This design was run with modified .lib files in place of the original ASAP7 PDK's. Gate delays, capacitances and power were changed (see the excerpt below), so these are not the results of the original ASAP7. The PDK's .lef, .gds and wire RC files are unchanged.

$ cat src/rtl/mem_access_ctrl_pkg.sv
// Shared definitions for the DataMemory initiator: request size codes,
// controller state encoding and the alignment fault rule.
package mem_access_ctrl_pkg;

    localparam logic [1:0] SZ_BYTE = 2'b00;
    localparam logic [1:0] SZ_HALF = 2'b01;
    localparam logic [1:0] SZ_WORD = 2'b10;
    localparam logic [1:0] SZ_ILL  = 2'b11;

    typedef enum logic [1:0] {
        ST_IDLE = 2'b00,
        ST_RD   = 2'b01,
        ST_WR   = 2'b10,
        ST_RESP = 2'b11
    } state_t;

    // A request faults when its size code is illegal or the address is not
    // naturally aligned for that size.
    function automatic logic req_faults(input logic [1:0] size, input logic [1:0] lane);
        case (size)
            SZ_BYTE: return 1'b0;
            SZ_HALF: return lane[0];
            SZ_WORD: return |lane;
            default: return 1'b1;
        endcase
    endfunction

endpackage

$ cat src/rtl/mem_access_ctrl_byte_lane_unit.sv
// Little-endian byte-lane steering: merges a sub-word store into the word
// read from memory, and extracts/extends a sub-word load. Purely combinational.
module byte_lane_unit
    import mem_access_ctrl_pkg::*;
(
    input  logic [31:0] i_word,
    input  logic [1:0]  i_lane,
    input  logic [1:0]  i_size,
    input  logic        i_signed,
    input  logic [31:0] i_wdata,
    output logic [31:0] o_merged,
    output logic [31:0] o_load
);

    logic [4:0]  w_shamt;
    logic [31:0] w_mask;
    logic [31:0] w_ins;
    logic [7:0]  w_byte;
    logic [15:0] w_half;

    // Bit offset of the addressed lane; halves snap to the 16-bit boundary
    always_comb begin
        w_shamt = (i_size == SZ_HALF) ? {i_lane[1], 4'b0000} : {i_lane, 3'b000};
    end

    // Store merge: replace only the addressed lane(s); word stores pass through
    always_comb begin
        w_mask   = 32'h0;
        w_ins    = 32'h0;
        o_merged = i_wdata;
        case (i_size)
            SZ_BYTE: begin
                w_mask   = 32'h0000_00FF << w_shamt;
                w_ins    = {24'h0, i_wdata[7:0]} << w_shamt;
                o_merged = (i_word & ~w_mask) | w_ins;
            end
            SZ_HALF: begin
                w_mask   = 32'h0000_FFFF << w_shamt;
                w_ins    = {16'h0, i_wdata[15:0]} << w_shamt;
                o_merged = (i_word & ~w_mask) | w_ins;
            end
            default: o_merged = i_wdata;
        endcase
    end

    // Load extract with sign or zero fill; word loads ignore the signed flag
    always_comb begin
        case (i_lane)
            2'd0:    w_byte = i_word[7:0];
            2'd1:    w_byte = i_word[15:8];
            2'd2:    w_byte = i_word[23:16];
            default: w_byte = i_word[31:24];
        endcase
        w_half = i_lane[1] ? i_word[31:16] : i_word[15:0];
        case (i_size)
            SZ_BYTE: o_load = {{24{i_signed & w_byte[7]}}, w_byte};
            SZ_HALF: o_load = {{16{i_signed & w_half[15]}}, w_half};
            default: o_load = i_word;
        endcase
    end

endmodule

$ cat src/rtl/mem_access_ctrl.sv
// Initiator side of the DataMemory port. Accepts one load/store at a time,
// performs read-modify-write for sub-word stores, faults misaligned requests
// before they reach memory, and returns extended load data.
module mem_access_ctrl
    import mem_access_ctrl_pkg::*;
#(
    parameter int MEM_RD_LAT = 1,   // cycles MemRead is held, legal 1..4
    parameter int ADDR_W     = 32
) (
    input  logic              clk,
    input  logic              reset,
    input  logic              ReqValid,
    output logic              ReqReady,
    input  logic              ReqWrite,
    input  logic [1:0]        ReqSize,
    input  logic              ReqSigned,
    input  logic [ADDR_W-1:0] ReqAddr,
    input  logic [31:0]       ReqWData,
    output logic              RespValid,
    output logic [31:0]       RespRData,
    output logic              RespFault,
    output logic [ADDR_W-1:0] MemAddress,
    output logic [31:0]       MemWriteData,
    output logic              MemWrite,
    output logic              MemRead,
    input  logic [31:0]       MemReadData
);

    localparam logic [1:0] RD_LAST = 2'(MEM_RD_LAT - 1);

    state_t            r_state;
    state_t            w_state_nxt;
    logic [1:0]        r_rd_cnt;
    logic              r_write;
    logic              r_signed;
    logic              r_fault;
    logic [1:0]        r_size;
    logic [ADDR_W-1:0] r_addr;
    logic [31:0]       r_wdata;
    logic [31:0]       r_rdword;

    logic              w_accept;
    logic              w_fault;
    logic              w_rd_last;
    logic [31:0]       w_merged;
    logic [31:0]       w_load;

    assign w_accept  = ReqValid && (r_state == ST_IDLE);
    assign w_fault   = req_faults(ReqSize, ReqAddr[1:0]);
    assign w_rd_last = (r_state == ST_RD) && (r_rd_cnt == RD_LAST);

    byte_lane_unit u_lanes (
        .i_word   (r_rdword),
        .i_lane   (r_addr[1:0]),
        .i_size   (r_size),
        .i_signed (r_signed),
        .i_wdata  (r_wdata),
        .o_merged (w_merged),
        .o_load   (w_load)
    );

    // State register; reset aborts any access in flight
    always_ff @(posedge clk or posedge reset) begin
        if (reset) begin
            r_state <= ST_IDLE;
        end else begin
            r_state <= w_state_nxt;
        end
    end

    // Next-state: faults skip memory, word stores skip the read phase
    always_comb begin
        w_state_nxt = r_state;
        case (r_state)
            ST_IDLE: begin
                if (w_accept) begin
                    if (w_fault) begin
                        w_state_nxt = ST_RESP;
                    end else if (ReqWrite && (ReqSize == SZ_WORD)) begin
                        w_state_nxt = ST_WR;
                    end else begin
                        w_state_nxt = ST_RD;
                    end
                end
            end
            ST_RD: begin
                if (w_rd_last) begin
                    w_state_nxt = r_write ? ST_WR : ST_RESP;
                end
            end
            ST_WR:   w_state_nxt = ST_RESP;
            default: w_state_nxt = ST_IDLE;
        endcase
    end

    // Request latches, read-phase counter and captured read word
    always_ff @(posedge clk or posedge reset) begin
        if (reset) begin
            r_rd_cnt <= 2'd0;
            r_write  <= 1'b0;
            r_signed <= 1'b0;
            r_fault  <= 1'b0;
            r_size   <= 2'b00;
            r_addr   <= '0;
            r_wdata  <= 32'h0;
            r_rdword <= 32'h0;
        end else begin
            if (r_state == ST_RD) begin
                r_rd_cnt <= r_rd_cnt + 2'd1;
            end else begin
                r_rd_cnt <= 2'd0;
            end
            if (w_accept) begin
                r_write  <= ReqWrite;
                r_signed <= ReqSigned;
                r_fault  <= w_fault;
                r_size   <= ReqSize;
                r_addr   <= ReqAddr;
                r_wdata  <= ReqWData;
            end
            if (w_rd_last) begin
                r_rdword <= MemReadData;
            end
        end
    end

    // Outputs decoded from state so memory strobes fall with reset immediately
    always_comb begin
        ReqReady     = (r_state == ST_IDLE);
        MemRead      = (r_state == ST_RD);
        MemWrite     = (r_state == ST_WR);
        MemAddress   = '0;
        MemWriteData = 32'h0;
        RespValid    = (r_state == ST_RESP);
        RespFault    = 1'b0;
        RespRData    = 32'h0;
        if ((r_state == ST_RD) || (r_state == ST_WR)) begin
            MemAddress = {r_addr[ADDR_W-1:2], 2'b00};
        end
        if (r_state == ST_WR) begin
            MemWriteData = w_merged;
        end
        if (r_state == ST_RESP) begin
            RespFault = r_fault;
            if (!r_write && !r_fault) begin
                RespRData = w_load;
            end
        end
    end

endmodule
$ cat config.mk
export PLATFORM = asap7
export DESIGN_NAME = mem_access_ctrl
export DESIGN_NICKNAME = d
export VERILOG_FILES = /design/src/rtl/mem_access_ctrl_pkg.sv /design/src/rtl/mem_access_ctrl_byte_lane_unit.sv /design/src/rtl/mem_access_ctrl.sv
export SDC_FILE = /design/constraint.sdc
export NUM_CORES = 1
export LEC_CHECK = 0
export BUFFER_PORTS_ARGS = -buffer_cell BUFx4_ASAP7_75t_R
export CAP_MARGIN = 20
export CELL_PAD_IN_SITES_DETAIL_PLACEMENT = 1
export CELL_PAD_IN_SITES_GLOBAL_PLACEMENT = 2
export CORE_UTILIZATION = 24
export CORNER = TC
export CTS_CLUSTER_DIAMETER = 5
export CTS_CLUSTER_SIZE = 30
export DETAILED_ROUTE_END_ITERATION = 10
export PLACE_DENSITY = 0.7
export SYNTH_ARGS = -nofsm -noshare
export SYNTH_HDL_FRONTEND = slang
export SYNTH_SLANG_ARGS = --single-unit
export TC_NLDM_LIB_FILES = /design/modified/asap7sc7p5t_AO_RVT_TT_nldm_211120.lib /design/modified/asap7sc7p5t_INVBUF_RVT_TT_nldm_220122.lib /design/modified/asap7sc7p5t_OA_RVT_TT_nldm_211120.lib /design/modified/asap7sc7p5t_SIMPLE_RVT_TT_nldm_211120.lib /design/modified/asap7sc7p5t_SEQ_RVT_TT_nldm_220123.lib
$ cat constraint.sdc
# times in ps, capacitances in fF
create_clock -name clk -period 770 [get_ports clk]
set_input_delay 38.5 -clock clk [delete_from_list [all_inputs] [get_ports clk]]
set_output_delay 38.5 -clock clk [all_outputs]
set_load 1 [all_outputs]
$ cat asap7_excerpts/config.mk
# Some lines of asap7/config.mk
# The design's config.mk overrides what is set with ?=.
export DONT_USE_CELLS          = *x1p*_ASAP7* *xp*_ASAP7*
export DONT_USE_CELLS          += SDF* ICG*
export IO_PLACER_H             ?= M4
export IO_PLACER_V             ?= M5
export MIN_ROUTING_LAYER       ?= M2
export MIN_CLK_ROUTING_LAYER   ?= M4
export MAX_ROUTING_LAYER       ?= M7
$ cat asap7_excerpts/tech.lef
# Some lines of asap7/lef/asap7_tech_1x_201209.lef
LAYER M1
  TYPE ROUTING ;
  DIRECTION VERTICAL ;
  PITCH 0.036 ;
  WIDTH 0.018 ;
END M1
LAYER M2
  TYPE ROUTING ;
  DIRECTION HORIZONTAL ;
  WIDTH 0.018 ;
  PITCH 0.045 0.036 ;
END M2
LAYER M3
  TYPE ROUTING ;
  DIRECTION VERTICAL ;
  PITCH 0.036 ;
  WIDTH 0.018 ;
END M3
LAYER M4
  TYPE ROUTING ;
  DIRECTION HORIZONTAL ;
  PITCH 0.048 ;
  WIDTH 0.024 ;
END M4
LAYER M5
  TYPE ROUTING ;
  DIRECTION VERTICAL ;
  PITCH 0.048 ;
  WIDTH 0.024 ;
END M5
LAYER M6
  TYPE ROUTING ;
  DIRECTION HORIZONTAL ;
  PITCH 0.064 ;
  WIDTH 0.032 ;
END M6
LAYER M7
  TYPE ROUTING ;
  DIRECTION VERTICAL ;
  PITCH 0.064 ;
  WIDTH 0.032 ;
  TYPE ROUTING ;
  DIRECTION VERTICAL ;
END M7
# Some lines of asap7/lef/asap7sc7p5t_28_R_1x_220121a.lef
SITE asap7sc7p5t
  CLASS CORE ;
  SIZE 0.054 BY 0.270 ;
END asap7sc7p5t
$ cat asap7_excerpts/setRC.tcl
# Some lines of asap7/setRC.tcl
# Resistance in kohm and capacitance in fF, per um of wire. Final timing uses extracted values instead.
set_layer_rc -layer M2 -resistance 4.62311E-02 -capacitance 1.84542E-01
set_layer_rc -layer M3 -resistance 3.63251E-02 -capacitance 1.53955E-01
set_layer_rc -layer M4 -resistance 2.03083E-02 -capacitance 1.89434E-01
set_layer_rc -layer M5 -resistance 1.93005E-02 -capacitance 1.71593E-01
set_layer_rc -layer M6 -resistance 1.18619E-02 -capacitance 1.76146E-01
set_layer_rc -layer M7 -resistance 1.25311E-02 -capacitance 1.47030E-01
set_wire_rc -signal -resistance 3.23151E-02 -capacitance 1.73323E-01
set_wire_rc -clock -resistance 5.13971E-02 -capacitance 1.44549E-01
$ cat asap7_excerpts/modified/cells.lib
/* modified .lib: these are not the original PDK's values */
/* An excerpt, not the whole library; the values are the modified ones that the flow read. Cells:
   for some kinds of gate, the type with the most instances after synthesis. Some cells of the worst
   setup path after synthesis are included. Some of that path's arcs have their delay table, with
   only the index points near the path's slews and loads. Where several tables fit an arc's edges,
   the slowest sets its delay; tables that set no delay on this path are left out. Further tables
   are examples, with their first few index points only. All files have the units and conditions of
   the first. Everything else is left out. */
/* /design/modified/asap7sc7p5t_AO_RVT_TT_nldm_211120.lib (modified) */
library (asap7sc7p5t_AO_RVT_TT_nldm_211120) {
  delay_model : table_lookup;
  capacitive_load_unit (1,ff);
  leakage_power_unit : "1pW";
  time_unit : "1ps";
  voltage_unit : "1V";
  input_threshold_pct_fall : 50;
  input_threshold_pct_rise : 50;
  nom_voltage : 0.7;
  output_threshold_pct_fall : 50;
  output_threshold_pct_rise : 50;
  slew_lower_threshold_pct_fall : 10;
  slew_lower_threshold_pct_rise : 10;
  slew_upper_threshold_pct_fall : 90;
  slew_upper_threshold_pct_rise : 90;
  lu_table_template (delay_template_7x7_x1) {
    variable_1 : input_net_transition;
    variable_2 : total_output_net_capacitance;
  }
  cell (AO21x1_ASAP7_75t_R) {
    area : 0.08748;
    leakage_power () {
      value : 185.639;
    }
    pin (Y) {
      direction : output;
      function : "(A1 * A2) + (B)";
      timing () {
        related_pin : "B";
        timing_sense : positive_unate;
        timing_type : combinational;
        when : "(!A1 * A2)";
        cell_fall (delay_template_7x7_x1) {
          index_1 ("5, 10, 20");
          index_2 ("0.72, 1.44");
          values ( \
            "23.5153, 26.9632", \
            "24.926, 28.3742", \
            "27.8177, 31.2429" \
          );
        }
      }
    }
    pin (A1) {
      direction : input;
      capacitance : 0.67279;
    }
    pin (A2) {
      direction : input;
      capacitance : 0.689724;
    }
    pin (B) {
      direction : input;
      capacitance : 0.690592;
    }
  }
  cell (AOI21x1_ASAP7_75t_R) {
    area : 0.11664;
    pin (Y) {
      direction : output;
      function : "(!A1 * !B) + (!A2 * !B)";
      timing () {
        related_pin : "A1";
        timing_sense : negative_unate;
        timing_type : combinational;
        cell_rise (delay_template_7x7_x1) {
          index_1 ("10, 20");
          index_2 ("2.88, 5.76, 11.52");
          values ( \
            "22.2976, 35.0324, 60.274", \
            "25.1509, 38.0075, 63.3359" \
          );
        }
      }
    }
    pin (A1) {
      direction : input;
      capacitance : 1.34615;
    }
    pin (A2) {
      direction : input;
      capacitance : 1.16558;
    }
    pin (B) {
      direction : input;
      capacitance : 1.37259;
    }
  }
}
/* /design/modified/asap7sc7p5t_INVBUF_RVT_TT_nldm_220122.lib (modified) */
library (asap7sc7p5t_INVBUF_RVT_TT_nldm_211120) {
  lu_table_template (delay_template_7x7_x1) {
    variable_1 : input_net_transition;
    variable_2 : total_output_net_capacitance;
  }
  cell (BUFx2_ASAP7_75t_R) {
    area : 0.0729;
    leakage_power () {
      value : 297.409;
    }
    pin (Y) {
      direction : output;
      function : "A";
    }
    pin (A) {
      direction : input;
      capacitance : 0.721277;
    }
  }
  cell (BUFx6f_ASAP7_75t_R) {
    area : 0.1458;
    pin (Y) {
      direction : output;
      function : "A";
      timing () {
        related_pin : "A";
        timing_sense : positive_unate;
        timing_type : combinational;
        cell_fall (delay_template_7x7_x1) {
          index_1 ("10, 20, 40");
          index_2 ("2.88, 5.76, 11.52, 23.04");
          values ( \
            "16.0941, 18.1419, 21.5703, 27.6868", \
            "19.347, 21.3658, 24.7945, 30.8965", \
            "24.8191, 26.9381, 30.4859, 36.638" \
          );
        }
      }
    }
    pin (A) {
      direction : input;
      capacitance : 1.62387;
    }
  }
  cell (INVx1_ASAP7_75t_R) {
    area : 0.04374;
    leakage_power () {
      value : 121.246;
    }
    pin (Y) {
      direction : output;
      function : "!A";
      timing () {
        related_pin : "A";
        timing_sense : negative_unate;
        timing_type : combinational;
        cell_rise (delay_template_7x7_x1) {
          index_1 ("5, 10, 20");
          index_2 ("0.72, 1.44, 2.88");
          values ( \
            "4.76593, 6.79046, 10.7471", \
            "6.00256, 8.01497, 11.9459", \
            "7.99931, 10.5353, 14.6036" \
          );
        }
      }
    }
    pin (A) {
      direction : input;
      capacitance : 0.750113;
    }
  }
}
/* /design/modified/asap7sc7p5t_OA_RVT_TT_nldm_211120.lib (modified) */
library (asap7sc7p5t_OA_RVT_TT_nldm_211120) {
  lu_table_template (delay_template_7x7_x1) {
    variable_1 : input_net_transition;
    variable_2 : total_output_net_capacitance;
  }
  power_lut_template (power_template_7x7_x1) {
    variable_1 : input_transition_time;
    variable_2 : total_output_net_capacitance;
  }
  cell (OA21x2_ASAP7_75t_R) {
    area : 0.10206;
    leakage_power () {
      value : 471.228;
    }
    pin (Y) {
      direction : output;
      function : "(A1 * B) + (A2 * B)";
      timing () {
        related_pin : "A1";
        timing_sense : positive_unate;
        timing_type : combinational;
        cell_rise (delay_template_7x7_x1) {
          index_1 ("10, 20, 40");
          index_2 ("1.44, 2.88");
          values ( \
            "22.1006, 25.7024", \
            "25.3357, 28.8829", \
            "30.7923, 34.4161" \
          );
        }
      }
      internal_power () {
        related_pin : "B";
        when : "(!A1 * A2)";
        rise_power (power_template_7x7_x1) {
          index_1 ("5, 10, 20");
          index_2 ("1.44, 2.88, 5.76");
          values ( \
            "0.31237, 0.327465, 0.342781", \
            "0.305711, 0.320351, 0.336058", \
            "0.298185, 0.304963, 0.322022" \
          );
        }
      }
    }
    pin (A1) {
      direction : input;
      capacitance : 0.54359;
    }
    pin (A2) {
      direction : input;
      capacitance : 0.573193;
    }
    pin (B) {
      direction : input;
      capacitance : 0.561201;
    }
  }
}
/* /design/modified/asap7sc7p5t_SIMPLE_RVT_TT_nldm_211120.lib (modified) */
library (asap7sc7p5t_SIMPLE_RVT_TT_nldm_211120) {
  lu_table_template (delay_template_7x7_x1) {
    variable_1 : input_net_transition;
    variable_2 : total_output_net_capacitance;
  }
  power_lut_template (power_template_7x7_x1) {
    variable_1 : input_transition_time;
    variable_2 : total_output_net_capacitance;
  }
  cell (AND2x4_ASAP7_75t_R) {
    area : 0.1458;
    pin (Y) {
      direction : output;
      function : "(A * B)";
      timing () {
        related_pin : "A";
        timing_sense : positive_unate;
        timing_type : combinational;
        cell_fall (delay_template_7x7_x1) {
          index_1 ("5, 10, 20, 40");
          index_2 ("2.88, 5.76, 11.52");
          values ( \
            "17.7485, 20.5837, 25.4419", \
            "19.3554, 22.1965, 27.0562", \
            "22.7694, 25.6265, 30.4609", \
            "28.93, 31.7849, 36.7071" \
          );
        }
      }
    }
    pin (A) {
      direction : input;
      capacitance : 1.0535;
    }
    pin (B) {
      direction : input;
      capacitance : 1.01601;
    }
  }
  cell (AND3x1_ASAP7_75t_R) {
    area : 0.08748;
    leakage_power () {
      value : 128.973;
    }
    pin (Y) {
      direction : output;
      function : "(A * B * C)";
    }
    pin (A) {
      direction : input;
      capacitance : 0.607448;
    }
    pin (B) {
      direction : input;
      capacitance : 0.569605;
    }
    pin (C) {
      direction : input;
      capacitance : 0.568859;
    }
  }
  cell (NAND2x1_ASAP7_75t_R) {
    area : 0.08748;
    leakage_power () {
      value : 187.033;
    }
    pin (Y) {
      direction : output;
      function : "(!A) + (!B)";
      timing () {
        related_pin : "A";
        timing_sense : negative_unate;
        timing_type : combinational;
        cell_rise (delay_template_7x7_x1) {
          index_1 ("5, 10");
          index_2 ("0.72, 1.44");
          values ( \
            "9.33939, 12.0072", \
            "10.8833, 13.6386" \
          );
        }
      }
      internal_power () {
        related_pin : "B";
        rise_power (power_template_7x7_x1) {
          index_1 ("5, 10");
          index_2 ("0.72, 1.44, 2.88");
          values ( \
            "0.343194, 0.356846, 0.367903", \
            "0.329693, 0.340389, 0.352761" \
          );
        }
      }
    }
    pin (A) {
      direction : input;
      capacitance : 0.930772;
    }
    pin (B) {
      direction : input;
      capacitance : 0.930911;
    }
  }
  cell (NOR2x1_ASAP7_75t_R) {
    area : 0.08748;
    leakage_power () {
      value : 123.915;
    }
    pin (Y) {
      direction : output;
      function : "(!A * !B)";
      timing () {
        related_pin : "A";
        timing_sense : negative_unate;
        timing_type : combinational;
        cell_rise (delay_template_7x7_x1) {
          index_1 ("5, 10");
          index_2 ("0.72, 1.44");
          values ( \
            "10.5406, 13.727", \
            "12.2483, 15.4599" \
          );
        }
      }
    }
    pin (A) {
      direction : input;
      capacitance : 1.01137;
    }
    pin (B) {
      direction : input;
      capacitance : 1.02735;
    }
  }
  cell (OR3x1_ASAP7_75t_R) {
    area : 0.08748;
    leakage_power () {
      value : 227.209;
    }
    pin (Y) {
      direction : output;
      function : "(A) + (B) + (C)";
      timing () {
        related_pin : "A";
        timing_sense : positive_unate;
        timing_type : combinational;
        cell_rise (delay_template_7x7_x1) {
          index_1 ("5, 10, 20");
          index_2 ("0.72, 1.44");
          values ( \
            "11.9742, 14.7285", \
            "13.4824, 16.2314", \
            "16.0699, 18.8256" \
          );
        }
      }
    }
    pin (A) {
      direction : input;
      capacitance : 0.692066;
    }
    pin (B) {
      direction : input;
      capacitance : 0.647083;
    }
    pin (C) {
      direction : input;
      capacitance : 0.647417;
    }
  }
  cell (TIEHIx1_ASAP7_75t_R) {
    area : 0.04374;
    leakage_power () {
      value : 1.06097;
    }
    pin (H) {
      direction : output;
      function : "1";
    }
  }
}
/* /design/modified/asap7sc7p5t_SEQ_RVT_TT_nldm_220123.lib (modified) */
library (asap7sc7p5t_SEQ_RVT_TT_nldm_220123) {
  lu_table_template (delay_template_7x7) {
    variable_1 : input_net_transition;
    variable_2 : total_output_net_capacitance;
  }
  power_lut_template (passive_power_template_7x1) {
    variable_1 : input_transition_time;
  }
  cell (DFFASRHQNx1_ASAP7_75t_R) {
    area : 0.37908;
    leakage_power () {
      value : 652.134;
    }
    pin (QN) {
      direction : output;
      function : "IQN";
      timing () {
        related_pin : "CLK";
        timing_sense : non_unate;
        timing_type : rising_edge;
        cell_fall (delay_template_7x7) {
          index_1 ("5, 10");
          index_2 ("0.72, 1.44, 2.88");
          values ( \
            "49.7005, 55.2263, 63.8553", \
            "51.3264, 56.865, 65.4981" \
          );
        }
      }
    }
    pin (CLK) {
      direction : input;
      capacitance : 0.541592;
      internal_power () {
        when : "(!D * !RESETN * !SETN * !QN)";
        rise_power (passive_power_template_7x1) {
          index_1 ("5, 10");
          values ( \
            "0.285705, 0.282596" \
          );
        }
      }
    }
    pin (D) {
      direction : input;
      capacitance : 0.657164;
    }
    pin (RESETN) {
      direction : input;
      capacitance : 0.865554;
    }
    pin (SETN) {
      direction : input;
      capacitance : 1.26296;
    }
    ff (IQN,IQNN) {
      clear : "!SETN";
      clocked_on : "CLK";
      next_state : "!D";
      preset : "!RESETN";
    }
  }
}
(results with the modified .lib)
After elaboration in Yosys (flattened, before gate mapping). Index checks and enable logic that the tools add are counted.

Input port bits: 103. Memory bits (read-only): 0. Memory bits (writable): 0. Latch bits: 0. Memories: 0. Bits in registers: 105. Output and inout bits: 101. Word-level logic and storage cells: 64.

Muxes and demuxes: 18. Equal/unequal tests: 10. Divide/modulo/power cells: 0. $add $sub $neg: 1. Reductions and logical operators: 14. Bitwise operators: 8. $lt $le $gt $ge: 0. $mul: 0. Shifts and indexed selects: 4.

Operator list (number): two-way mux 32 bit (4); case mux 32 bit (2 select lines) (2); bitwise AND 32 bit (2); NOT 32 bit (2); OR 32 bit (2); left shift 16 x 5 -> 32 bit (1); left shift 16 x 5 -> 32 bit (first input constant) (1); left shift 8 x 5 -> 32 bit (1); left shift 8 x 5 -> 32 bit (first input constant) (1); case mux 8 bit (3 select lines) (1); two-way mux 16 bit (1); zero test 2 bit (5); two-way mux 2 bit (5); == test 2 x 1 -> 1 bit (second input constant) (4); == test 2 bit (second input constant) (4); case mux 2 bit (3 select lines) (1); logical AND 1 bit (4); two-way mux 4 bit (1); inequality test 2 x 1 -> 1 bit (second input constant) (2); case mux 1 bit (3 select lines) (1); adder 2 x 1 -> 2 bit (second input constant) (1); bitwise AND 1 bit (2); zero test 1 bit (2); two-way mux 1 bit (2); other kinds (3) (3).

Longest topological paths before layout.
Depth in word-level cells: 8. Mapped depth: 7. Gate-level depth less buffers: 5.

Hierarchy. A second synthesis with hierarchy kept.

Cell total of the unflattened synthesis: 874. Area total of the unflattened synthesis: 112.514 um^2.

By module, submodules not included: mem_access_ctrl (instances 1, sequential area each 39.803 um^2, area an instance 80.161 um^2, cells each 547); byte_lane_unit (instances 1, sequential area each 0.000 um^2, area an instance 32.353 um^2, cells each 327).

Least setup slack after synthesis. OpenSTA, ideal clock, no wires.

Path type: reg-to-output. From: reg r_addr[1]. To: out RespRData[21]. Path buffers: 2. Arrival: 237.7 ps. Stages on the path, launching flop included: 8. Data required time: 731.5 ps. Setup slack: 493.8 ps. Cells stage by stage: DFFASRHQNx1 > BUFx6f > AND2x4 > AO21x1 > OA22x2 > AOI21x1 > BUFx6f > OA21x2.

Word-level cells in the longest chain between the ends: 6. Elaborated cells between the ends (all ways): 10. Those cells by class: eq/ne: 2; mux: 5; bitwise: 2; reduce/logical: 1.

RTL lines: start: declaration (line mem_access_ctrl.sv:38) `logic [ADDR_W-1:0] r_addr;`; start signal: assignment (line mem_access_ctrl.sv:118) `r_addr <= ReqAddr;`; == test 2 bit (tied with other cells) (line mem_access_ctrl_byte_lane_unit.sv:48) `case (i_lane)`; case mux 8 bit (3 select lines) (line mem_access_ctrl_byte_lane_unit.sv:48); bitwise AND 1 bit (line mem_access_ctrl_byte_lane_unit.sv:56) `SZ_BYTE: o_load = {{24{i_signed & w_byte[7]}}, w_byte};`; case mux 32 bit (2 select lines) (*) (line mem_access_ctrl_byte_lane_unit.sv:55) `case (i_size)`; two-way mux 32 bit (*) (line mem_access_ctrl.sv:145) `if (!r_write && !r_fault) begin`; two-way mux 32 bit (*) (line mem_access_ctrl.sv:143) `if (r_state == ST_RESP) begin`; end: declaration (line mem_access_ctrl.sv:20) `output logic [31:0] RespRData,`.

Mark *: on every way between the ends. The rest lies on a longest branch, timed or not.

Worst setup path in the final report.
From: reg r_addr[1]. To: out RespRData[22].

The elaborated chain is that of the path after synthesis.

Cells and area after synthesis, for the excerpt's cell types.
Cells by type: OA21x2 (number 171, area of all instances 17.452 um^2); NAND2x1 (number 114, area of all instances 9.973 um^2); DFFASRHQNx1 (number 105, area of all instances 39.803 um^2); NOR2x1 (number 59, area of all instances 5.161 um^2); BUFx2 (number 56, area of all instances 4.082 um^2); AO21x1 (number 46, area of all instances 4.024 um^2); INVx1 (number 34, area of all instances 1.487 um^2); OR3x1 (number 21, area of all instances 1.837 um^2); AND3x1 (number 14, area of all instances 1.225 um^2); AND2x4 (number 2, area of all instances 0.292 um^2); BUFx6f (number 2, area of all instances 0.292 um^2); AOI21x1 (number 1, area of all instances 0.117 um^2); TIEHIx1 (number 1, area of all instances 0.044 um^2); types not in the excerpt (15) (number 111, area of all instances 13.559 um^2); total (number 737, area of all instances 99.348 um^2).

Worst setup path after synthesis, arc by arc. OpenSTA, ideal clock, no wires.

Path type: reg-to-output. Launch clock arrival: 0.0 ps.

Arc by arc: DFFASRHQNx1 (timing arc CLK to QN, transitions rise to fall, input transition 0.0 ps, fanout 2, output load 2.11 fF, arc delay 57.6 ps, arrival at the output 57.6 ps); BUFx6f (timing arc A to Y, transitions fall to fall, input transition 31.0 ps, fanout 10, output load 8.86 fF, arc delay 26.3 ps, arrival at the output 83.9 ps); AND2x4 (timing arc A to Y, transitions fall to fall, input transition 13.9 ps, fanout 1, output load 0.69 fF, arc delay 18.5 ps, arrival at the output 102.4 ps); AO21x1 (timing arc B to Y, transitions fall to fall, input transition 6.5 ps, fanout 1, output load 0.54 fF, arc delay 23.1 ps, arrival at the output 125.5 ps); OA22x2 (timing arc A1 to Y, transitions fall to fall, input transition 11.1 ps, fanout 3, output load 3.12 fF, arc delay 29.9 ps, arrival at the output 155.4 ps); AOI21x1 (timing arc A1 to Y, transitions fall to rise, input transition 17.3 ps, fanout 7, output load 4.84 fF, arc delay 33.1 ps, arrival at the output 188.5 ps); BUFx6f (timing arc A to Y, transitions rise to rise, input transition 58.8 ps, fanout 10, output load 5.40 fF, arc delay 27.4 ps, arrival at the output 215.9 ps); OA21x2 (timing arc A1 to Y, transitions rise to rise, input transition 12.6 ps, fanout 1, output load 1.00 fF, arc delay 21.8 ps, arrival at the output 237.7 ps).

Arrival: 237.7 ps. Data required time: 731.5 ps. Setup slack: 493.8 ps.

(results with the modified .lib)
==> results_dict.tcl <==
set metrics [dict create \
    syn_area_per_cell_um2 0.135 \
    core_region_area_um2 411 \
    cp_max_fo 56 \
    wl_per_cell_um 2.71 \
    die_w_um 22.3 \
    route.detailed.drc 0 \
    place_ws_ps 307 \
    worst_slew_pin_slew_ps 266 \
    holdCritPathClass "input pin to flop" \
    grt_max_degree 116 \
    grt_pass1_wl_mm 5.00 \
    tns_ps 0 \
    grt_overflow 0 \
    arrival_ps 525 \
    crit_path_start_kind "flop" \
    grt_pass1_vias 8108 \
    power_mw 1.60 \
    die_y_um 22.3 \
    max_cap_violations 0 \
    holdWs_ps 5.70 \
    ant_nets 0 \
    num_rows 75 \
    critical_path_class "flop to primary output" \
    start_util_pct 24.2 \
    setup_viol 0 \
    htreeDepth 3 \
    fmax_mhz 1770 \
    synth_warnings 1 \
    required_ps 732 \
    relSlewSlack_pct 16.8 \
    postCtsHoldBufs 100 \
    ys_ff_latch 105 \
    port_buffers 201 \
    clkTransAtPathRegs_ps 36 \
    skew_ps 6.98 \
    drv_slew 0 \
    wl_mm 3.49 \
    mostFrequentLayoutCells "210 x BUFx4, 171 x OA21x2, 134 x BUFx2" \
    clk_latency_ps 70 \
    routed_via_density 6.75 \
    period_share_pct 73.2 \
    setup_ws_ps 207 \
    yosysSeqAreaShare_pct 40.1 \
    drt-initial-drc-count 147 \
    min_period_ps 563 \
    post_cts_resized 0 \
    ir_drop_v 0.00285 \
    synth.distinct_cells 28 \
    final_common_cell "BUFx4" \
    synthCells 737 \
    finalHoldViolCount 0 \
    cts_root_buf "BUFx4" \
    cts_setup_buffers 0 \
    dpl.hpwl_mm 2.53 \
    clockBufferDepth 2 \
    clkSinkCount 105 \
    grtUsageTotal_pct 8.24 \
    netlist_area_um2 99.3 \
    regArea_um2 39.8 \
    vias 8694 \
    multi_input_area_um2 53.1 \
    pin_count 204 \
    r2r_cells 5 \
    power.leakage_nw 243 \
    timing.reg2reg.setup_slack_ps 391 \
    diodes 0 \
    dieArea_um2 499 \
    end_kind "primary output" \
    areaGrowthSynthToFinish_pct 37.8 \
    fillers 2398 \
    whs_path_depth 3 \
    numCtsBuffers 9 \
    utilization_pct 33.3 \
    p_per_area_nw_per_um2 11700 \
    rsz0062_at_grt "no" \
    drtPass1Iterations 4 \
    cts_tree "done" \
    drive_gt1_share_pct 50.8 \
    place.gp.congestion 0.574 \
    fin_nets 1236 \
    status "finished clean" \
]
-- final timing paths --
path                                   startpoint                       end
max                         r_addr[1]$_DFFE_PP0P_             RespRData[22]
min                                   ReqWData[7]    r_wdata[7]$_DFFE_PP0P_
max reg2reg                r_state[1]$_DFFE_PP0P_   r_wdata[19]$_DFFE_PP0P_
min reg2reg                r_addr[17]$_DFFE_PP0P_    r_addr[17]$_DFFE_PP0P_
max in group asynchronous                   reset  r_rdword[20]$_DFFE_PP0P_
min in group asynchronous                   reset    r_addr[12]$_DFFE_PP0P_
-- layout make-up --
| type | count | share of cell area (%) |
|---|---|---|
| clock buffers | 12 | 1.18 |
| flip-flops and latches | 105 | 29.1 |
| clock inverters | 4 | 0.479 |
| well taps | 150 | 3.20 |
| inverters | 36 | 1.19 |
| tie cells | 107 | 3.42 |
| multi-input cells | 532 | 38.8 |
| repair buffers | 342 | 22.7 |
-- critical path, stage by stage, from the launching register on --
cell	delay [ps]
DFFASRHQNx1	59
BUFx3	64
INVx2	84
AO21x1	52
OA22x2	34
AOI21x1	60
OA21x2	43
BUFx4	22
-- per-layer routing --
| metal | GRT usage (%) | vias up | wire length [µm] |
|---|---|---|---|
| M1 | - | 3234 | - |
| M2 | 18.5 | 4939 | 1400 |
| M3 | 16.3 | 427 | 1690 |
| M4 | 3.54 | 94 | 306 |
| M5 | 1.90 | 0 | 84 |
| M6 | 0 | 0 | 0 |
| M7 | 0 | - | 0 |
-- Yosys cell counts --
library cell | instances | area share, %
AND2x2 | 8 | 0.70
INVx2 | 1 | 0.059
AO22x1 | 8 | 1.1
OA21x2 | 171 | 18
TIEHIx1 | 1 | 0.044
BUFx3 | 4 | 0.35
AOI22x1 | 2 | 0.29
OAI22x1 | 30 | 4.4
DFFASRHQNx1 | 105 | 40
AND4x1 | 6 | 0.62
OR3x1 | 21 | 1.8
NOR2x1 | 59 | 5.2
NAND2x1 | 114 | 10
AND3x1 | 14 | 1.2
INVx1 | 34 | 1.5
INVx3 | 1 | 0.073
OAI21x1 | 9 | 1.1
AND2x4 | 2 | 0.29
BUFx2 | 56 | 4.1
OA22x2 | 7 | 1.0
NAND2x2 | 1 | 0.15
AO32x1 | 5 | 0.59
OA211x2 | 26 | 3.1
AO21x1 | 46 | 4.1
TIELOx1 | 1 | 0.044
AOI21x1 | 1 | 0.12
BUFx6f | 2 | 0.29
OR2x2 | 2 | 0.18
-- registers in the layout (all words and copies together) (netlist names) --
name / cells
r_fault: 1
r_state: 2
r_signed: 1
r_write: 1
r_size: 2
r_addr: 32
r_wdata: 32
r_rdword: 32
r_rd_cnt: 2
-- kinds of logic after synthesis --
kind of cell           synth area share, %
AO/OA/AOI/OAI                         33.2
AND/OR/NAND/NOR                       20.3
buffers and inverters                 6.38
other                               0.0881
flip-flops                            40.1
-- metrics by stage --
stage	area [µm²]	std cells
floorplan	104	842
finish	137	1288
detailed placement	125	1138
global route	137	1288
CTS	134	1254
global placement	125	1138
-- where the power goes --
group | total, mW | internal, mW | leakage [nW] | switching (mW)
Sequential | 0.422 | 0.303 | 44.9 | 0.119
Clock | 0.120 | 0.0494 | 6.01 | 0.0708
Combinational | 1.06 | 0.660 | 192 | 0.400
Total | 1.60 | 1.01 | 243 | 0.591
(Power assumes the default switching activity.)
